This design was run with modified .lib files in place of the original ASAP7 PDK's. Gate delays, capacitances and power were changed (see the excerpt below), so these are not the results of the original ASAP7. The PDK's .lef, .gds and wire RC files are unchanged.

===== config.mk =====
export PLATFORM = asap7
export DESIGN_NAME = hazard_ctrl
export DESIGN_NICKNAME = d
export VERILOG_FILES = /design/src/rtl/haz_pkg.sv /design/src/rtl/haz_mdu_tracker.sv /design/src/rtl/hazard_ctrl.sv
export SDC_FILE = /design/constraint.sdc
export NUM_CORES = 1
export LEC_CHECK = 0
export BUFFER_PORTS_ARGS = -buffer_cell BUFx3_ASAP7_75t_R
export CAP_MARGIN = 20
export CELL_PAD_IN_SITES_DETAIL_PLACEMENT = 2
export CELL_PAD_IN_SITES_GLOBAL_PLACEMENT = 2
export CORE_ASPECT_RATIO = 0.6
export CORE_MARGIN = 1
export CORE_UTILIZATION = 29
export CORNER = TC
export CTS_CLUSTER_SIZE = 24
export DETAILED_ROUTE_END_ITERATION = 12
export HOLD_SLACK_MARGIN = 2.0
export PLACE_DENSITY = 0.84
export SLEW_MARGIN = 5
export SYNTH_ARGS = -nofsm -noshare
export SYNTH_HDL_FRONTEND = slang
export SYNTH_SLANG_ARGS = --single-unit
export TC_NLDM_LIB_FILES = /design/modified/asap7sc7p5t_AO_RVT_TT_nldm_211120.lib /design/modified/asap7sc7p5t_INVBUF_RVT_TT_nldm_220122.lib /design/modified/asap7sc7p5t_OA_RVT_TT_nldm_211120.lib /design/modified/asap7sc7p5t_SIMPLE_RVT_TT_nldm_211120.lib /design/modified/asap7sc7p5t_SEQ_RVT_TT_nldm_220123.lib

===== constraint.sdc =====
# times in ps, capacitances in fF
create_clock -name clk -period 190 [get_ports clk]
set_input_delay 9.5 -clock clk [delete_from_list [all_inputs] [get_ports clk]]
set_output_delay 9.5 -clock clk [all_outputs]
set_load 0.5 [all_outputs]

===== src/rtl/haz_pkg.sv =====
// Shared types and defaults for the pipeline hazard controller.
package haz_pkg;

    localparam int unsigned REGW_DEF = 5;
    localparam int unsigned CNTW     = 4;

    // E-stage operand source select
    typedef enum logic [1:0] {
        FWD_RF  = 2'b00,
        FWD_WB  = 2'b01,
        FWD_MEM = 2'b10
    } fwd_sel_t;

    // Multiply/divide unit occupancy
    typedef enum logic {
        IDLE = 1'b0,
        BUSY = 1'b1
    } mdu_state_t;

endpackage


===== src/rtl/haz_mdu_tracker.sv =====
// Tracks multiply/divide unit occupancy: busy for MDU_LAT cycles after an issue.
module haz_mdu_tracker
    import haz_pkg::*;
#(
    parameter int unsigned MDU_LAT = 4
) (
    input  logic clk,
    input  logic reset,
    input  logic mdustartE,
    output logic mdubusy
);

    mdu_state_t        state_q, state_d;
    logic [CNTW-1:0]   cnt_q, cnt_d;

    // State and counter registers; reset abandons any in-flight op
    always_ff @(posedge clk) begin
        if (reset) begin
            state_q <= IDLE;
            cnt_q   <= '0;
        end else begin
            state_q <= state_d;
            cnt_q   <= cnt_d;
        end
    end

    // Next-state: load on issue from idle, count down while busy, ignore issues while busy
    always_comb begin
        state_d = state_q;
        cnt_d   = cnt_q;
        case (state_q)
            IDLE: begin
                if (mdustartE) begin
                    state_d = BUSY;
                    cnt_d   = CNTW'(MDU_LAT - 1);
                end
            end
            BUSY: begin
                if (cnt_q == '0) begin
                    state_d = IDLE;
                end else begin
                    cnt_d = cnt_q - CNTW'(1);
                end
            end
            default: begin
                state_d = IDLE;
                cnt_d   = '0;
            end
        endcase
    end

    assign mdubusy = (state_q == BUSY);

endmodule


===== src/rtl/hazard_ctrl.sv =====
// Pipeline hazard controller: forwarding selects, load/branch/MDU stalls.
// Optional performance counters (stallcnt, mdustallcnt) when HAZ_PERF_EN is defined.
module hazard_ctrl
    import haz_pkg::*;
#(
    parameter int unsigned REGW    = REGW_DEF,
    parameter int unsigned MDU_LAT = 4
) (
    input  logic            clk,
    input  logic            reset,
    input  logic            branchD,
    input  logic            mduopD,
    input  logic [REGW-1:0] rsD,
    input  logic [REGW-1:0] rtD,
    input  logic [REGW-1:0] rsE,
    input  logic [REGW-1:0] rtE,
    input  logic [REGW-1:0] writeregE,
    input  logic [REGW-1:0] writeregM,
    input  logic [REGW-1:0] writeregW,
    input  logic            regwriteE,
    input  logic            regwriteM,
    input  logic            regwriteW,
    input  logic            memtoregE,
    input  logic            memtoregM,
    input  logic            mdustartE,
    output logic            stallF,
    output logic            stallD,
    output logic            flushE,
    output logic            forwardAD,
    output logic            forwardBD,
    output logic [1:0]      forwardAE,
    output logic [1:0]      forwardBE,
    output logic            mdubusy
`ifdef HAZ_PERF_EN
    ,
    output logic [31:0]     stallcnt,
    output logic [31:0]     mdustallcnt
`endif
);

    logic lwstall, branchstall, mdustall, stall;
    fwd_sel_t fwd_a, fwd_b;

    // M stage wins over W; register 0 is never forwarded
    function automatic fwd_sel_t sel_e(
        input logic [REGW-1:0] src,
        input logic [REGW-1:0] wm,
        input logic            rwm,
        input logic [REGW-1:0] ww,
        input logic            rww
    );
        if (src != '0 && src == wm && rwm) begin
            return FWD_MEM;
        end else if (src != '0 && src == ww && rww) begin
            return FWD_WB;
        end
        return FWD_RF;
    endfunction

    // E-stage operand forwarding
    always_comb begin
        fwd_a = sel_e(rsE, writeregM, regwriteM, writeregW, regwriteW);
        fwd_b = sel_e(rtE, writeregM, regwriteM, writeregW, regwriteW);
    end

    assign forwardAE = fwd_a;
    assign forwardBE = fwd_b;

    // D-stage branch-compare forwarding from M
    assign forwardAD = (rsD != '0) && (rsD == writeregM) && regwriteM;
    assign forwardBD = (rtD != '0) && (rtD == writeregM) && regwriteM;

    haz_mdu_tracker #(
        .MDU_LAT (MDU_LAT)
    ) u_mdu (
        .clk       (clk),
        .reset     (reset),
        .mdustartE (mdustartE),
        .mdubusy   (mdubusy)
    );

    // Stall sources; a non-load M result reaches the branch via forwarding
    always_comb begin
        lwstall     = memtoregE && (rtE != '0) && ((rsD == rtE) || (rtD == rtE));
        branchstall = branchD &&
                      ((regwriteE && (writeregE != '0) &&
                        ((writeregE == rsD) || (writeregE == rtD))) ||
                       (memtoregM && (writeregM != '0) &&
                        ((writeregM == rsD) || (writeregM == rtD))));
        mdustall    = mduopD && (mdubusy || mdustartE);
        stall       = !reset && (lwstall || branchstall || mdustall);
    end

    assign stallF = stall;
    assign stallD = stall;
    assign flushE = stall;

`ifdef HAZ_PERF_EN
    logic [31:0] stallcnt_q, stallcnt_d;
    logic [31:0] mdustallcnt_q, mdustallcnt_d;

    // Saturating event counters
    always_comb begin
        stallcnt_d    = stallcnt_q;
        mdustallcnt_d = mdustallcnt_q;
        if (stall && stallcnt_q != 32'hFFFF_FFFF) begin
            stallcnt_d = stallcnt_q + 32'd1;
        end
        if (mdustall && mdustallcnt_q != 32'hFFFF_FFFF) begin
            mdustallcnt_d = mdustallcnt_q + 32'd1;
        end
    end

    // Counter registers, cleared by reset
    always_ff @(posedge clk) begin
        if (reset) begin
            stallcnt_q    <= '0;
            mdustallcnt_q <= '0;
        end else begin
            stallcnt_q    <= stallcnt_d;
            mdustallcnt_q <= mdustallcnt_d;
        end
    end

    assign stallcnt    = stallcnt_q;
    assign mdustallcnt = mdustallcnt_q;
`endif

endmodule


===== asap7_excerpts/config.mk =====
# Excerpt of asap7/config.mk
# A value set with ?= is a default, which the design's own settings replace.
export DONT_USE_CELLS          = *x1p*_ASAP7* *xp*_ASAP7*
export DONT_USE_CELLS          += SDF* ICG*
export IO_PLACER_H             ?= M4
export IO_PLACER_V             ?= M5
export PLACE_DENSITY ?= 0.60
export MIN_ROUTING_LAYER       ?= M2
export MIN_CLK_ROUTING_LAYER   ?= M4
export MAX_ROUTING_LAYER       ?= M7

===== asap7_excerpts/tech.lef =====
# Excerpt of asap7/lef/asap7_tech_1x_201209.lef
LAYER M2
  TYPE ROUTING ;
  DIRECTION HORIZONTAL ;
  WIDTH 0.018 ;
  PITCH 0.045 0.036 ;
END M2
LAYER M3
  TYPE ROUTING ;
  DIRECTION VERTICAL ;
  PITCH 0.036 ;
  WIDTH 0.018 ;
END M3
LAYER M4
  TYPE ROUTING ;
  DIRECTION HORIZONTAL ;
  PITCH 0.048 ;
  WIDTH 0.024 ;
END M4
LAYER M5
  TYPE ROUTING ;
  DIRECTION VERTICAL ;
  PITCH 0.048 ;
  WIDTH 0.024 ;
END M5
LAYER M6
  TYPE ROUTING ;
  DIRECTION HORIZONTAL ;
  PITCH 0.064 ;
  WIDTH 0.032 ;
END M6
LAYER M7
  TYPE ROUTING ;
  DIRECTION VERTICAL ;
  PITCH 0.064 ;
  WIDTH 0.032 ;
  TYPE ROUTING ;
  DIRECTION VERTICAL ;
END M7
# Excerpt of asap7/lef/asap7sc7p5t_28_R_1x_220121a.lef
SITE asap7sc7p5t
  CLASS CORE ;
  SIZE 0.054 BY 0.270 ;
END asap7sc7p5t

===== asap7_excerpts/setRC.tcl =====
# Excerpt of asap7/setRC.tcl
# Resistance in kohm and capacitance in fF, per um of wire. Final timing uses extracted values instead.
set_layer_rc -layer M2 -resistance 4.62311E-02 -capacitance 1.84542E-01
set_layer_rc -layer M3 -resistance 3.63251E-02 -capacitance 1.53955E-01
set_layer_rc -layer M4 -resistance 2.03083E-02 -capacitance 1.89434E-01
set_layer_rc -layer M5 -resistance 1.93005E-02 -capacitance 1.71593E-01
set_layer_rc -layer M6 -resistance 1.18619E-02 -capacitance 1.76146E-01
set_layer_rc -layer M7 -resistance 1.25311E-02 -capacitance 1.47030E-01
set_wire_rc -signal -resistance 3.23151E-02 -capacitance 1.73323E-01
set_wire_rc -clock -resistance 5.13971E-02 -capacitance 1.44549E-01

===== asap7_excerpts/modified/cells.lib =====
/* modified .lib: these are not the original PDK's values */
/* An excerpt, not the whole library; the values are the modified ones that the flow read. It holds,
   for a selection of cell families, the type with the most total area after synthesis of run 1. It
   also covers part of the worst setup path after layout of run 1. Some of that path's arcs have
   their delay table, with only the index points near the path's slews and loads. Where several
   tables fit an arc's edges, the slowest sets its delay; tables that set no delay on this path are
   left out. Further tables are examples, with their first few index points only. Units and nominal
   conditions, the same in each file, are given once. Everything else is left out. */
/* /design/modified/asap7sc7p5t_AO_RVT_TT_nldm_211120.lib (modified) */
library (asap7sc7p5t_AO_RVT_TT_nldm_211120) {
  delay_model : table_lookup;
  capacitive_load_unit (1,ff);
  leakage_power_unit : "1pW";
  time_unit : "1ps";
  voltage_unit : "1V";
  nom_voltage : 0.7;
  lu_table_template (delay_template_7x7_x1) {
    variable_1 : input_net_transition;
    variable_2 : total_output_net_capacitance;
  }
  cell (AO21x1_ASAP7_75t_R) {
    area : 0.08748;
    leakage_power () {
      value : 218.399;
    }
    pin (Y) {
      direction : output;
      function : "(A1 * A2) + (B)";
      timing () {
        related_pin : "A1";
        timing_sense : positive_unate;
        timing_type : combinational;
        cell_rise (delay_template_7x7_x1) {
          index_1 ("5, 10, 20");
          index_2 ("0.72, 1.44, 2.88");
          values ( \
            "8.75082, 10.4684, 13.5894", \
            "9.33228, 11.049, 14.1671", \
            "10.4004, 12.1189, 15.2434" \
          );
        }
      }
    }
    pin (A1) {
      direction : input;
      capacitance : 0.483742;
    }
    pin (A2) {
      direction : input;
      capacitance : 0.495917;
    }
    pin (B) {
      direction : input;
      capacitance : 0.496541;
    }
  }
}
/* /design/modified/asap7sc7p5t_INVBUF_RVT_TT_nldm_220122.lib (modified) */
library (asap7sc7p5t_INVBUF_RVT_TT_nldm_211120) {
  lu_table_template (delay_template_7x7_x1) {
    variable_1 : input_net_transition;
    variable_2 : total_output_net_capacitance;
  }
  cell (BUFx2_ASAP7_75t_R) {
    area : 0.0729;
    leakage_power () {
      value : 197.818;
    }
    pin (Y) {
      direction : output;
      function : "A";
    }
    pin (A) {
      direction : input;
      capacitance : 0.464823;
    }
  }
  cell (BUFx3_ASAP7_75t_R) {
    area : 0.08748;
    pin (Y) {
      direction : output;
      function : "A";
      timing () {
        related_pin : "A";
        timing_sense : positive_unate;
        timing_type : combinational;
        cell_fall (delay_template_7x7_x1) {
          index_1 ("5, 10");
          index_2 ("1.44, 2.88, 5.76");
          values ( \
            "9.48452, 10.754, 12.8965", \
            "10.4498, 11.7228, 13.8645" \
          );
        }
      }
    }
    pin (A) {
      direction : input;
      capacitance : 0.547743;
    }
  }
  cell (INVx1_ASAP7_75t_R) {
    area : 0.04374;
    leakage_power () {
      value : 101.806;
    }
    pin (Y) {
      direction : output;
      function : "!A";
      timing () {
        related_pin : "A";
        timing_sense : negative_unate;
        timing_type : combinational;
        cell_rise (delay_template_7x7_x1) {
          index_1 ("5, 10");
          index_2 ("0.72, 1.44, 2.88");
          values ( \
            "6.42365, 9.15236, 14.4852", \
            "8.0904, 10.8028, 16.101" \
          );
        }
      }
    }
    pin (A) {
      direction : input;
      capacitance : 0.663323;
    }
  }
}
/* /design/modified/asap7sc7p5t_OA_RVT_TT_nldm_211120.lib (modified) */
library (asap7sc7p5t_OA_RVT_TT_nldm_211120) {
  lu_table_template (delay_template_7x7_x1) {
    variable_1 : input_net_transition;
    variable_2 : total_output_net_capacitance;
  }
  cell (OA211x2_ASAP7_75t_R) {
    area : 0.11664;
    pin (Y) {
      direction : output;
      function : "(A1 * B * C) + (A2 * B * C)";
      timing () {
        related_pin : "C";
        timing_sense : positive_unate;
        timing_type : combinational;
        when : "(A1 * A2 * B)";
        cell_fall (delay_template_7x7_x1) {
          index_1 ("10, 20, 40");
          index_2 ("1.44, 2.88, 5.76");
          values ( \
            "32.4642, 35.8902, 41.2999", \
            "35.3674, 38.7896, 44.1742", \
            "41.8102, 45.2274, 50.6449" \
          );
        }
      }
    }
    pin (A1) {
      direction : input;
      capacitance : 0.434402;
    }
    pin (A2) {
      direction : input;
      capacitance : 0.460048;
    }
    pin (B) {
      direction : input;
      capacitance : 0.350493;
    }
    pin (C) {
      direction : input;
      capacitance : 0.359964;
    }
  }
  cell (OA21x2_ASAP7_75t_R) {
    area : 0.10206;
    leakage_power () {
      value : 352.088;
    }
    pin (Y) {
      direction : output;
      function : "(A1 * B) + (A2 * B)";
    }
    pin (A1) {
      direction : input;
      capacitance : 0.493669;
    }
    pin (A2) {
      direction : input;
      capacitance : 0.520553;
    }
    pin (B) {
      direction : input;
      capacitance : 0.509662;
    }
  }
}
/* /design/modified/asap7sc7p5t_SIMPLE_RVT_TT_nldm_211120.lib (modified) */
library (asap7sc7p5t_SIMPLE_RVT_TT_nldm_211120) {
  lu_table_template (delay_template_7x7_x1) {
    variable_1 : input_net_transition;
    variable_2 : total_output_net_capacitance;
  }
  power_lut_template (power_template_7x7_x1) {
    variable_1 : input_transition_time;
    variable_2 : total_output_net_capacitance;
  }
  cell (AND2x2_ASAP7_75t_R) {
    area : 0.08748;
    pin (Y) {
      direction : output;
      function : "(A * B)";
      timing () {
        related_pin : "B";
        timing_sense : positive_unate;
        timing_type : combinational;
        cell_fall (delay_template_7x7_x1) {
          index_1 ("10, 20, 40");
          index_2 ("1.44, 2.88");
          values ( \
            "15.3164, 17.619", \
            "18.0357, 20.3233", \
            "22.8161, 25.1832" \
          );
        }
      }
    }
    pin (A) {
      direction : input;
      capacitance : 0.584824;
    }
    pin (B) {
      direction : input;
      capacitance : 0.63685;
    }
  }
  cell (AND5x1_ASAP7_75t_R) {
    area : 0.11664;
    leakage_power () {
      value : 136.55;
    }
    pin (Y) {
      direction : output;
      function : "(A * B * C * D * E)";
      internal_power () {
        related_pin : "E";
        rise_power (power_template_7x7_x1) {
          index_1 ("5, 10");
          index_2 ("5.76, 11.52, 23.04");
          values ( \
            "0.100606, 0.103035, 0.104323", \
            "0.0990965, 0.101543, 0.102947" \
          );
        }
      }
    }
    pin (A) {
      direction : input;
      capacitance : 0.623699;
    }
    pin (B) {
      direction : input;
      capacitance : 0.565871;
    }
    pin (C) {
      direction : input;
      capacitance : 0.564748;
    }
    pin (D) {
      direction : input;
      capacitance : 0.566489;
    }
    pin (E) {
      direction : input;
      capacitance : 0.611079;
    }
  }
  cell (NAND2x1_ASAP7_75t_R) {
    area : 0.08748;
    leakage_power () {
      value : 174.26;
    }
    pin (Y) {
      direction : output;
      function : "(!A) + (!B)";
      timing () {
        related_pin : "A";
        timing_sense : negative_unate;
        timing_type : combinational;
        cell_rise (delay_template_7x7_x1) {
          index_1 ("5, 10, 20");
          index_2 ("0.72, 1.44");
          values ( \
            "5.60363, 7.2043", \
            "6.52995, 8.18316", \
            "8.50538, 10.1274" \
          );
        }
      }
    }
    pin (A) {
      direction : input;
      capacitance : 1.26743;
    }
    pin (B) {
      direction : input;
      capacitance : 1.26762;
    }
  }
  cell (NOR2x1_ASAP7_75t_R) {
    area : 0.08748;
    leakage_power () {
      value : 92.731;
    }
    pin (Y) {
      direction : output;
      function : "(!A * !B)";
      timing () {
        related_pin : "A";
        timing_sense : negative_unate;
        timing_type : combinational;
        cell_rise (delay_template_7x7_x1) {
          index_1 ("5, 10, 20");
          index_2 ("0.72, 1.44");
          values ( \
            "7.78677, 10.1407", \
            "9.04829, 11.4208", \
            "11.0512, 13.6912" \
          );
        }
      }
    }
    pin (A) {
      direction : input;
      capacitance : 1.00136;
    }
    pin (B) {
      direction : input;
      capacitance : 1.01718;
    }
  }
  cell (OR4x1_ASAP7_75t_R) {
    area : 0.10206;
    pin (Y) {
      direction : output;
      function : "(A) + (B) + (C) + (D)";
      timing () {
        related_pin : "D";
        timing_sense : positive_unate;
        timing_type : combinational;
        cell_fall (delay_template_7x7_x1) {
          index_1 ("10, 20");
          index_2 ("0.72, 1.44");
          values ( \
            "35.4235, 39.2382", \
            "37.1761, 41.0104" \
          );
        }
      }
    }
    pin (A) {
      direction : input;
      capacitance : 0.506749;
    }
    pin (B) {
      direction : input;
      capacitance : 0.469077;
    }
    pin (C) {
      direction : input;
      capacitance : 0.46561;
    }
    pin (D) {
      direction : input;
      capacitance : 0.482147;
    }
  }
  cell (OR5x1_ASAP7_75t_R) {
    area : 0.11664;
    leakage_power () {
      value : 138.28;
    }
    pin (Y) {
      direction : output;
      function : "(A) + (B) + (C) + (D) + (E)";
      timing () {
        related_pin : "D";
        timing_sense : positive_unate;
        timing_type : combinational;
        cell_fall (delay_template_7x7_x1) {
          index_1 ("5, 10, 20");
          index_2 ("1.44, 2.88");
          values ( \
            "46.2588, 53.1057", \
            "47.3474, 54.1661", \
            "49.2302, 56.0724" \
          );
        }
      }
    }
    pin (A) {
      direction : input;
      capacitance : 0.439162;
    }
    pin (B) {
      direction : input;
      capacitance : 0.399217;
    }
    pin (C) {
      direction : input;
      capacitance : 0.397805;
    }
    pin (D) {
      direction : input;
      capacitance : 0.398341;
    }
    pin (E) {
      direction : input;
      capacitance : 0.430052;
    }
  }
  cell (XNOR2x2_ASAP7_75t_R) {
    area : 0.16038;
    leakage_power () {
      value : 333.517;
    }
    pin (Y) {
      direction : output;
      function : "(A * B) + (!A * !B)";
      timing () {
        related_pin : "A";
        timing_sense : positive_unate;
        timing_type : combinational;
        when : "B";
        cell_rise (delay_template_7x7_x1) {
          index_1 ("5, 10, 20");
          index_2 ("1.44, 2.88, 5.76");
          values ( \
            "12.7361, 14.8855, 18.5768", \
            "13.4077, 15.5568, 19.2487", \
            "14.7152, 16.8572, 20.5354" \
          );
        }
      }
      internal_power () {
        related_pin : "B";
        when : "!A";
        rise_power (power_template_7x7_x1) {
          index_1 ("5, 10, 20");
          index_2 ("1.44, 2.88");
          values ( \
            "0.475, 0.482603", \
            "0.47116, 0.478448", \
            "0.465505, 0.472793" \
          );
        }
      }
    }
    pin (A) {
      direction : input;
      capacitance : 1.04074;
    }
    pin (B) {
      direction : input;
      capacitance : 1.00617;
    }
  }
}
/* /design/modified/asap7sc7p5t_SEQ_RVT_TT_nldm_220123.lib (modified) */
library (asap7sc7p5t_SEQ_RVT_TT_nldm_220123) {
  lu_table_template (delay_template_7x7) {
    variable_1 : input_net_transition;
    variable_2 : total_output_net_capacitance;
  }
  power_lut_template (passive_power_template_7x1) {
    variable_1 : input_transition_time;
  }
  cell (DFFHQNx1_ASAP7_75t_R) {
    area : 0.2916;
    leakage_power () {
      value : 346.903;
    }
    pin (QN) {
      direction : output;
      function : "IQN";
      timing () {
        related_pin : "CLK";
        timing_sense : non_unate;
        timing_type : rising_edge;
        cell_rise (delay_template_7x7) {
          index_1 ("5, 10, 20");
          index_2 ("0.72, 1.44, 2.88");
          values ( \
            "40.7905, 45.0299, 51.9346", \
            "42.2918, 46.536, 53.4422", \
            "45.1266, 49.372, 56.2773" \
          );
        }
      }
    }
    pin (CLK) {
      direction : input;
      capacitance : 0.446252;
      internal_power () {
        when : "(!D * !QN)";
        fall_power (passive_power_template_7x1) {
          index_1 ("5, 10");
          values ( \
            "0.900924, 0.895536" \
          );
        }
      }
    }
    pin (D) {
      direction : input;
      capacitance : 0.525293;
    }
    ff (IQN,IQNN) {
      clocked_on : "CLK";
      next_state : "!D";
    }
  }
}

(results with the modified .lib)
=== Word level (Yosys, flattened, before mapping) ===
Index checks and enable logic that the tools add are counted.
Widths: inputs -> output; s select.

* Add/sub/neg operators: 1
* Equality and inequality tests: 14
* Muxes and demuxes: 16
* Bitwise logic cells: 1
* Reduce and logical (&&, ||, !) cells: 37

{| class="wikitable"
|+ Operators by type and width
! cell !! number
|-
| $eq 5x5->1 || 12
|-
| $reduce_bool 5->1 || 6
|-
| $logic_and 1x1->1 || 21
|-
| $mux 2 || 6
|-
| $mux 4 || 2
|-
| $pmux 4 s2 || 1
|-
| $logic_or 1x1->1 || 7
|-
| $mux 1 || 6
|-
| $logic_not 4->1 || 1
|-
| $ne 2x2->1 const B || 2
|-
| $sub 4x1->4 const B || 1
|-
| $pmux 1 s2 || 1
|-
| $reduce_and 2->1 || 1
|-
| $logic_not 1->1 || 1
|-
| $not 1->1 || 1
|}

* Register bits: 5
* Bits of input ports: 45
* Output and inout bits: 10
* Word-level logic and storage cells: 71

=== Logic depth before layout (Yosys ltp) ===
Gate-level depths: netlist of run 1.

* Word-level depth: 8
* Mapped depth: 7
* Depth with buffers taken out: 5

=== Modules after synthesis ===
A second synthesis of run 1 with hierarchy kept.

* Cell total of the unflattened synthesis: 125
* Area total of the unflattened synthesis: 16.359 µm²

{| class="wikitable"
|+ By module, submodules not included
! module !! instances !! cells each !! area each (µm²) !! sequential area each (µm²)
|-
| hazard_ctrl || 1 || 95 || 12.393 || 0.000
|-
| haz_mdu_tracker || 1 || 30 || 3.966 || 1.458
|}

=== Least setup slack after synthesis of run 1 ===
No wires, ideal clock.

* Path type: in2out
* Start: input rtE[0]
* End: output stallD
* Arrival time: 161.3 ps
* Required time: 180.5 ps
* Path slack: 19.2 ps
* Stages on the path: 6
* Buffers on the path: 2
* Cell sequence: BUFx3 OR5x1 OA211x2 OR4x1 AND2x2 BUFx2

* Longest elaborated chain between the ends: 6
* Elaborated cells between the ends (all ways): 9
* Classes of those cells: eq/ne: 2; reduce/logical: 7

{| class="wikitable"
|+ Ends and longest elaborated chain
! what !! RTL line !! source
|-
| start, declared || hazard_ctrl.sv:16 || <nowiki>input logic [REGW-1:0] rtE,</nowiki>
|-
| $eq 5x5->1 or $reduce_bool 5->1 (tied branches) || hazard_ctrl.sv:84 || <nowiki>lwstall = memtoregE && (rtE != '0) && ((rsD == rtE) || (rtD == rtE));</nowiki>
|-
| $logic_or 1x1->1 or $logic_and 1x1->1 (tied branches) || hazard_ctrl.sv:84 ||
|-
| $logic_and 1x1->1 (*) || hazard_ctrl.sv:84 ||
|-
| $logic_or 1x1->1 (*) (2 in a row) || hazard_ctrl.sv:91 || <nowiki>stall = !reset && (lwstall || branchstall || mdustall);</nowiki>
|-
| $logic_and 1x1->1 (*) || hazard_ctrl.sv:91 ||
|-
| end, declared || hazard_ctrl.sv:27 || <nowiki>output logic stallD,</nowiki>
|}

Mark *: on every way between the ends. The rest lies on a longest branch, timed or not.

=== Worst setup path in the final report of run 1 ===
* Start: input rtE[1]
* End: output stallD

Same word-level chain as after synthesis.

=== Use of the excerpt's cells after synthesis of run 1 ===
{| class="wikitable"
|+ Cells by type
! library cell !! number !! area (µm²)
|-
| XNOR2x2 || 51 || 8.179
|-
| DFFHQNx1 || 5 || 1.458
|-
| AND5x1 || 8 || 0.933
|-
| BUFx2 || 11 || 0.802
|-
| OR5x1 || 6 || 0.700
|-
| INVx1 || 10 || 0.437
|-
| OA21x2 || 4 || 0.408
|-
| AND2x2 || 3 || 0.262
|-
| AO21x1 || 3 || 0.262
|-
| OA211x2 || 2 || 0.233
|-
| OR4x1 || 2 || 0.204
|-
| NOR2x1 || 2 || 0.175
|-
| BUFx3 || 1 || 0.087
|-
| NAND2x1 || 1 || 0.087
|-
| types not in the excerpt (6) || 16 || 1.706
|-
| all cells || 125 || 15.936
|}

=== Cell delays on the worst setup path of the routed design of run 1 ===
With extracted wires. A load is pins plus wire; the timer also models wire resistance, so a delay can differ from the table's value at that load.

* Path type: in2out
* Input arrival: 9.5 ps

{| class="wikitable"
|+ Arc by arc
! library cell !! timing arc !! transitions !! wire delay to the input (ps) !! input slew (ps) !! fanout !! load capacitance (fF) !! arc delay (ps) !! output arrival (ps)
|-
| BUFx3 || A -> Y || fall -> fall || 0.0 || 0.1 || 5 || 5.40 || 11.3 || 20.8
|-
| OR5x1 || D -> Y || fall -> fall || 0.9 || 10.6 || 2 || 1.48 || 47.6 || 69.3
|-
| OA211x2 || C -> Y || fall -> fall || 0.2 || 20.7 || 1 || 1.03 || 34.6 || 104.0
|-
| OR4x1 || D -> Y || fall -> fall || 0.1 || 11.7 || 1 || 0.76 || 35.9 || 140.1
|-
| AND2x2 || B -> Y || fall -> fall || 0.0 || 13.2 || 3 || 2.23 || 17.3 || 157.5
|-
| BUFx3 || A -> Y || fall -> fall || 0.3 || 9.6 || 1 || 0.69 || 9.7 || 167.5
|}

* Arrival time: 167.5 ps
* Required time: 180.5 ps
* Path slack: 13.0 ps

(results with the modified .lib)
==> results of run 1 <==
==> stage by stage <==
stage	utilization	instances	power (mW)	area (um2)	setup WS (ps)
6_report	0.4128	212	0.2288	21.18	12.96
5_1_grt	0.4128	212	0.2363	21.18	10.31
4_1_cts	0.4128	212	0.2302	21.18	13.27
3_5_place_dp	0.4057	207	0.1828	20.82	13.46
3_3_place_gp	0.4057	207	0.1803	20.82	16.51
2_1_floorplan	-	125	0.1376	15.94	19.17
==> cell type report <==
cell class,count,area share
multi-input combinational,96,0.6070
timing repair buffer,57,0.2347
tap,40,0.05506
sequential,5,0.06882
inverter,10,0.02065
clock buffer,4,0.01376
==> critical path, cell delays in order <==
cell and delay, ps:
BUFx3 11, OR5x1 48, OA211x2 35, OR4x1 36, AND2x2 17, BUFx3 10
==> registers in the layout, summed over array words and instances, names as in the netlist <==
signal	count
u_mdu.cnt_q	4
u_mdu.mdubusy	1
==> power groups by stage <==
| stage | Clock, mW | Combinational [mW] | Sequential (mW) |
|---|---|---|---|
| 2_1_floorplan | 0 | 0.0800 | 0.0576 |
| 4_1_cts | 0.0472 | 0.126 | 0.0573 |
| 3_5_place_dp | 0 | 0.125 | 0.0580 |
| 3_3_place_gp | 0 | 0.122 | 0.0579 |
| 5_1_grt | 0.0492 | 0.130 | 0.0574 |
| 6_report | 0.0463 | 0.125 | 0.0573 |
==> worst min-delay path by stage <==
stage / startpoint / endpoint / slack (ps)
floorplan: reset / u_mdu.cnt_q[2] / 6
global placement: reset / u_mdu.cnt_q[2] / 17
detailed placement: reset / u_mdu.cnt_q[2] / 17
CTS: reset / u_mdu.cnt_q[2] / 4
global route: reset / u_mdu.cnt_q[2] / 4
finish: reset / u_mdu.cnt_q[2] / 5
==> cell families after synthesis <==
logic type / synth area share
XOR/XNOR: 0.5133
buffers and inverters: 0.1016
AO/OA/AOI/OAI: 0.06587
AND/OR/NAND/NOR: 0.2278
flip-flops: 0.09149
==> layer usage <==
layer / part of all wire / GRT usage / routed length [um]
M3: 0.47 / 0.1332 / 222
M5: 0.083 / 0.02672 / 39
M6: 0 / 0 / 0
M2: 0.39 / 0.1371 / 183
M7: 0 / 0 / 0
M4: 0.055 / 0.01825 / 26
==> cell usage in the layout (no fill, tap or decap), drive strengths merged <==
cell type and instances:
OR3 1, AND4 8, DFFHQN 5, AND3 4, OR5 6, INV 10
AO21 3, XNOR2 51, BUF 61, NAND2 1, AO221 1, OA21 4
OR4 2, AND2 3, AND5 8, OA211 2, NOR2 2
==> repair_timing <==
item                      CTS  global route
hold buffers                1             0
hold endpoints to repair    2             0
resized for setup           0             0
==> flow_summary.yaml, run 1 <==
outcome:
  status: "complete, no violations"
sta:
  rsz0062_at_grt: "no"
  setup_viol: 0
  hold_viol_final: 0
  fin_skew_ps: 0.9260
  worst_pin_slew_ps: 46.01
  hold_slack_ps: 5.079
  fmax_ghz: 5.649
  slew_headroom: 0.8562
  min_period_over_period: 0.9318
  drv_slew: 0
  tns_ps: 0
  period_needed_ps: 177.0
detailed_routing:
  vias: 1411
  drc: 0
  antenna_left: 0
  wl_um: 472
  routed_via_density: 6.656
  wire_per_inst_um: 2.226
  first_pass_iters: 2
  first_iter_violations: 40
synthesis:
  yosys_warnings: 1
  yosysTopAreaCell: "XNOR2x2"
  synth_cell_types: 20
  seq_area_frac_synth: 0.09149
  yosysMostFrequentCell: "XNOR2x2"
  syn_area_per_cell_um2: 0.1275
  netlist_top_cells_count: "XNOR2x2, BUFx2, INVx1"
  async_flop_share: 0
  synth_cells: 125
  synthFlopType: "DFFHQNx1"
  yosys-top-cells-area: "XNOR2x2, DFFHQNx1, AND5x1"
  synth_seq_cells: 5
  synth_area_um2: 15.94
  synth_nets: 170
  synth_top_area_share: 0.5133
floorplanning:
  start_util: 0.3105
  die_width_um: 11.57
  rows: 20
  die_area_um2: 89.57
  die_h_um: 7.742
  core_um2: 51.32
  ioPinCount: 55
grt:
  grt_max_degree: 8
  overflow: 0
  grt_use_total: 0.06476
  grt_pass1_wl_um: 722
  grt_pass1_vias: 1430
clock_network:
  htreeDepth: 1
  cts_setup_buffers: 0
  cts_num_sinks: 5
  path_clk_slew_ps: 7
  cts_tree: "done"
  root_buffer: "BUFx2"
  clockBufferDepth: 2
  cts_made_buffers: 3
  clk_latency_ps: 19
cells_and_area:
  area_delta_synth_final_pct: 32.94
  multiInputGateArea_um2: 12.86
  fill_cells: 331
  drive_above_1_share: 0.7093
  seqCellArea_um2: 1.458
  fin_nets: 218
  num_antenna_cells: 0
worst_setup_path:
  critPathKind: "input pin to output port"
  cp-end-kind: "output port"
  rrSetupSlack_ps: 48
  r2r_end: "u_mdu.cnt_q[2]"
  worstSetupStartpoint: "rtE[1]"
  critical_path.endpoint: "stallD"
  reg2reg_depth: 6
  startpoint_type: "input pin"
  cp_max_fo: 5
  cp.required_ps: 181
  arrival_ps: 168
  r2r_start: "u_mdu.mdubusy"
power:
  switching_share: 0.2415
  power.internal_mw: 0.1735
  p_leak_nw: 27.62
  sequentialPowerShare: 0.250
  p_sw_mw: 0.05526
  power_frac_clock: 0.202
  combPwrFrac: 0.548
  power_per_cell_area_nw_per_um2: 10800
  peakVddDrop_mv: 3.517
placement:
  gp_congestion: 0.5188
  portBuffers: 54
  dpl.hpwl_um: 418
job:
  cap_violations: 0
min_path:
  min_delay_path_depth: 3
  min_path_type: "input pin to register"
(Power assumes the default switching activity.)
==> run 2: changes to the inputs <==
--- a/config.mk
+++ b/config.mk
@@ -7,16 +7,16 @@
 export LEC_CHECK = 0
 export BUFFER_PORTS_ARGS = -buffer_cell BUFx3_ASAP7_75t_R
 export CAP_MARGIN = 20
-export CELL_PAD_IN_SITES_DETAIL_PLACEMENT = 2
-export CELL_PAD_IN_SITES_GLOBAL_PLACEMENT = 2
+export CELL_PAD_IN_SITES_DETAIL_PLACEMENT = 0
+export CELL_PAD_IN_SITES_GLOBAL_PLACEMENT = 1
 export CORE_ASPECT_RATIO = 0.6
 export CORE_MARGIN = 1
-export CORE_UTILIZATION = 29
+export CORE_UTILIZATION = 37
 export CORNER = TC
 export CTS_CLUSTER_SIZE = 24
 export DETAILED_ROUTE_END_ITERATION = 12
 export HOLD_SLACK_MARGIN = 2.0
-export PLACE_DENSITY = 0.84
+export PLACE_DENSITY = 0.86
 export SLEW_MARGIN = 5
 export SYNTH_ARGS = -nofsm -noshare
 export SYNTH_HDL_FRONTEND = slang
(results with the modified .lib)
==> run 2 against run 1 <==
Final area fell by 1.4%. Fmax fell by 2.6%. Sequential share of layout area rose by 0.096 points. Register-to-register slack got worse by 17 ps. Final cell count fell by 2.8%. Wire length fell by 15%. Core utilization rose by 9.8 points. Clock skew rose by 0.11 ps. Largest cell class unchanged. Largest power group unchanged.
==> flow_summary.yaml, run 2 (synthesis gave the netlist of run 1 again) <==
power:
  power_per_cell_area_nw_per_um2: 10830
  peakVddDrop_mv: 2.507
  p_leak_nw: 27.15
floorplanning:
  die_width_um: 10.47
  die_h_um: 7.083
  rows: 18
  ioPinCount: 55
  die_area_um2: 74.17
  core_um2: 40.94
  start_util: 0.3892
sta:
  setup_viol: 0
  slew_headroom: 0.8318
  fin_skew_ps: 1.041
  drv_slew: 0
  fmax_ghz: 5.502
  period_needed_ps: 181.7
  worst_slack_ps: 8.260
  min_period_over_period: 0.9565
  hold_viol_final: 0
  tns_ps: 0
  worst_pin_slew_ps: 53.82
  rsz0062_at_grt: "no"
min_path:
  min_path_type: "input pin to register"
cells_and_area:
  num_antenna_cells: 0
  utilization: 0.5103
  area_delta_synth_final_pct: 31.11
  regMostFlops: "u_mdu.cnt_q"
  drive_above_1_share: 0.7059
  largest_register_ffs: 4
  layout_common_cells: "BUFx3, XNOR2x2, INVx1"
  finalNonFillerCells: 206
  fin_nets: 216
  mostFrequentLayoutCell: "BUFx3"
clock_network:
  cts_setup_buffers: 0
  clockBufferDepth: 2
  cts_made_buffers: 3
  root_buffer: "BUFx2"
  cts_tree: "done"
  htreeDepth: 1
  path_clk_slew_ps: 7
  cts_num_sinks: 5
  cts_resized: 0
  clk_latency_ps: 19
detailed_routing:
  routed_via_density: 6.563
  antenna_left: 0
  vias: 1352
  first_iter_violations: 4
  drc: 0
  first_pass_iters: 2
  wl_um: 400
  wire_per_inst_um: 1.942
grt:
  grt_max_degree: 8
  grt_use_total: 0.06542
  grt_pass1_vias: 1418
  overflow: 0
  grt_pass1_wl_um: 616
placement:
  gp_congestion: 0.5440
  dp_cells: 201
  dp_slack_ps: 9.695
  portBuffers: 54
  dpl.hpwl_um: 357.7
worst_setup_path:
  critPathKind: "input pin to output port"
  arrival_ps: 172
  cp-end-kind: "output port"
  cp_max_fo: 5
  startpoint_type: "input pin"
  cp.required_ps: 181
outcome:
  status: "complete, no violations"
job:
  cap_violations: 0
[run 2: layout make-up]
type / count / area, um2
Multi-Input combinational cell: 96 / 12.86
Sequential cell: 5 / 1.458
Tap cell: 36 / 1.050
Timing Repair Buffer: 55 / 4.797
Fill cell: 218 / 20.05
Inverter: 10 / 0.4374
Clock buffer: 4 / 0.2916
[run 2: routing by layer]
layer	track usage	vias to the layer above	routed length, um
M2	0.1460	688	156
M3	0.1207	93	171
M1	-	521	-
M4	0.01685	50	29
M5	0.03821	0	43
M6	0	0	0
M7	0	-	0
[run 2: path summary, 6_finish.rpt]
kind / from / end / slack [ps] / depth (start not counted)
hold reg to reg: u_mdu.cnt_q[3] / u_mdu.mdubusy / 58 / 2
setup reg to reg: u_mdu.mdubusy / u_mdu.cnt_q[2] / 31 / 5
setup / recovery: rtE[3] / stallF / 8 / 6
hold / removal: reset / u_mdu.cnt_q[2] / 4 / 3
[run 2: timing repair]
| action | 4_1_cts | 5_1_grt |
|---|---|---|
| hold buffers | 1 | 0 |
| endpoints found under the setup margin | 0 | 0 |
| endpoints found under the hold margin | 1 | 0 |
[run 2: power by group]
group          switching [mW]  total, mW  leakage, nW  internal [mW]
sequential            0.00400     0.0586         1.69         0.0546
combinational          0.0379      0.121         25.1         0.0835
clock                  0.0123     0.0463        0.396         0.0341
[run 2: through the flow]
stage                     power [mW]  cell area (um2)  hold slack (ps)
after detailed placement      0.1800            20.53            16.93
final                         0.2264            20.89            3.917
after global placement        0.1791            20.53            16.80
after CTS                     0.2266            20.89            3.893
after floorplan               0.1376            15.94            6.358
after global routing          0.2325            20.89            4.010
[run 2: critical path, cell delays in order]
cell and delay (ps):
BUFx3 11, OR5x1 51, OA211x2 36, OR4x1 37, AND2x2 17, BUFx3 9
==> run 3: changes to the inputs <==
--- a/config.mk
+++ b/config.mk
@@ -16,9 +16,11 @@
 export CTS_CLUSTER_SIZE = 24
 export DETAILED_ROUTE_END_ITERATION = 12
 export HOLD_SLACK_MARGIN = 2.0
-export PLACE_DENSITY = 0.86
+export PLACE_DENSITY = 0.85
 export SLEW_MARGIN = 5
 export SYNTH_ARGS = -nofsm -noshare
 export SYNTH_HDL_FRONTEND = slang
+export SYNTH_HIERARCHICAL = 1
+export SYNTH_MINIMUM_KEEP_SIZE = 0
 export SYNTH_SLANG_ARGS = --single-unit
 export TC_NLDM_LIB_FILES = /design/modified/asap7sc7p5t_AO_RVT_TT_nldm_211120.lib /design/modified/asap7sc7p5t_INVBUF_RVT_TT_nldm_220122.lib /design/modified/asap7sc7p5t_OA_RVT_TT_nldm_211120.lib /design/modified/asap7sc7p5t_SIMPLE_RVT_TT_nldm_211120.lib /design/modified/asap7sc7p5t_SEQ_RVT_TT_nldm_220123.lib
(results with the modified .lib)
==> run 3 against run 2 <==
Clock power barely moved. Sequential share of layout area fell by 0.11 points. Wire length rose by 13%. Register-to-register slack improved by 11 ps. Count of clock-buffer cells in the layout did not move. First-iteration DRC count rose to 3.0 times the previous value. Total power rose by 6.1%. Fmax rose by 2.1%. Via count rose by 6.3%. Worst hold slack got worse by 0.30 ps. Highest routed layer unchanged.
==> flow_summary.yaml, run 3 <==
power:
  peakVddDrop_mv: 4.279
  switching_share: 0.2544
  power_frac_clock: 0.192
  power_per_cell_area_nw_per_um2: 11310
  p_sw_mw: 0.06110
  p_leak_nw: 27.45
  combPwrFrac: 0.551
  sequentialPowerShare: 0.257
  power.internal_mw: 0.1791
synthesis:
  synth_seq_cells: 5
  yosys.area_share.simple: 0.2424
  netlist_top_cells_count: "XNOR2x2, BUFx2, AND5x1"
  synthFlopType: "DFFHQNx1"
  yosysMostFrequentCell: "XNOR2x2"
  synth_cell_types: 22
  seq_area_frac_synth: 0.08913
  synth_comb_area_leader: "XOR/XNOR gates"
  yosysTopAreaCell: "XNOR2x2"
  synth_top_area_share: 0.4902
  synth_cells: 125
  synthAdderAreaFrac: 0
  synth_area_um2: 16.36
  syn_area_per_cell_um2: 0.1309
  synth_compound_area_frac: 0.06417
  synth_nets: 170
  synthXorXnorAreaFrac: 0.5000
  async_flop_share: 0
  yosys_warnings: 33
  yosys-top-cells-area: "XNOR2x2, DFFHQNx1, AND5x1"
floorplanning:
  ioPinCount: 55
  die_area_um2: 75.68
  start_util: 0.3945
  rows: 18
  die_h_um: 7.150
  die_width_um: 10.58
  core_um2: 41.47
worst_setup_path:
  arrival_ps: 168
  cp-end-kind: "output port"
  critPathKind: "register to output port"
  startpoint_type: "register"
  cp.required_ps: 181
  cp_max_fo: 7
placement:
  place_area_um2: 20.88
  gp_congestion: 0.5890
  dp_slack_ps: 16.16
  dpl.hpwl_um: 400.5
  portBuffers: 54
clock_network:
  htreeDepth: 1
  cts_num_sinks: 5
  root_buffer: "BUFx2"
  cts_tree: "done"
  cts_resized: 0
  clockBufferDepth: 2
  clk_latency_ps: 19
  path_clk_slew_ps: 7
  cts_made_buffers: 3
cells_and_area:
  num_antenna_cells: 0
  area_delta_synth_final_pct: 29.86
  drive_above_1_share: 0.7294
  layout_common_cells: "BUFx3, XNOR2x2, AND5x1"
  mostFrequentLayoutCell: "BUFx3"
  fin_nets: 216
  largest_register_ffs: 4
  final_area_um2: 21.24
  regMostFlops: "u_mdu/cnt_q"
grt:
  grt_pass1_vias: 1414
  overflow: 0
  grt_pass1_wl_um: 685
  grt_use_total: 0.07336
  grt_max_degree: 8
sta:
  fmax_ghz: 5.620
  fin_skew_ps: 0.9735
  rsz0062_at_grt: "no"
  worst_slack_ps: 12.05
  min_period_over_period: 0.9366
  worst_pin_slew_ps: 57.57
  slew_headroom: 0.8201
  hold_slack_ps: 3.618
  period_needed_ps: 177.9
  tns_ps: 0
  hold_viol_final: 0
  setup_viol: 0
  drv_slew: 0
outcome:
  status: "complete, no violations"
detailed_routing:
  drc: 0
  antenna_left: 0
  vias: 1437
  routed_via_density: 6.976
  wl_um: 453
  first_iter_violations: 12
  first_pass_iters: 2
  wire_per_inst_um: 2.199
job:
  cap_violations: 0
min_path:
  min_path_type: "input pin to register"
## run 3: cell count changes after synthesis, sizes merged, moves of 2 or more
cell / previous run / this run
AND3: 4 / 6
OA21: 4 / 6
AO21: 3 / 1
INV: 10 / 8
OR3: 1 / 3
NOR2: 2 / 0
AND2: 3 / 1
## run 3: worst paths after layout
path	from	end	slack [ps]	depth (start not counted)
setup / recovery	u_mdu/mdubusy	flushE	12	5
hold / removal	reset	u_mdu/cnt_q[2]	4	3
setup reg to reg	u_mdu/cnt_q[0]	u_mdu/mdubusy	41	3
hold reg to reg	u_mdu/cnt_q[3]	u_mdu/cnt_q[3]	56	2
## run 3: critical path, stage by stage (launching register included)
cell and delay (ps):
DFFHQNx1 48, INVx2 17, OA21x2 22, OR4x1 35, AND2x2 17, BUFx3 9
## run 3: kinds of logic (layout without fill, tap and decap cells)
family / after synthesis / in the layout
flops: 5 / 5
buf+inv: 23 / 68
xor+xnor: 51 / 51
compound gates: 10 / 10
simple gates: 36 / 36
## run 3: area by class of cell
type / count / area (um2)
clock buffers: 4 / 0.2916
well taps: 36 / 1.050
multi-input cells: 97 / 13.19
fillers: 211 / 20.22
inverters: 8 / 0.3645
repair buffers: 56 / 4.884
flip-flops and latches: 5 / 1.458
## run 3: repair_timing
| item | 4_1_cts | 5_1_grt |
|---|---|---|
| setup buffers | 0 | 0 |
| hold buffers | 1 | 0 |
| hold endpoints to repair | 1 | 0 |
## run 3: through the flow
step,utilization,power (mW),instances
after floorplan,-,0.1512,125
after global placement,0.5035,0.1913,201
after detailed placement,0.5035,0.1936,201
after CTS,0.5123,0.2403,206
after global routing,0.5123,0.2462,206
final,0.5123,0.2402,206
## run 3: routing by layer
layer  track usage  wire length (um)  up-vias  share of wire
M1               -                 -      522              -
M2          0.1757               177      721           0.39
M3          0.1196               177      151           0.39
M4         0.02693                60       43           0.13
M5         0.04005                37        0          0.082
M6               0                 0        0              0
M7               0                 0        -              0
## run 3: power groups by stage
stage | Clock [mW] | Sequential [mW] | Combinational [mW]
3_3_place_gp | 0 | 0.0624 | 0.129
2_1_floorplan | 0 | 0.0601 | 0.0911
3_5_place_dp | 0 | 0.0625 | 0.131
6_report | 0.0462 | 0.0617 | 0.132
5_1_grt | 0.0483 | 0.0620 | 0.136
4_1_cts | 0.0467 | 0.0618 | 0.132
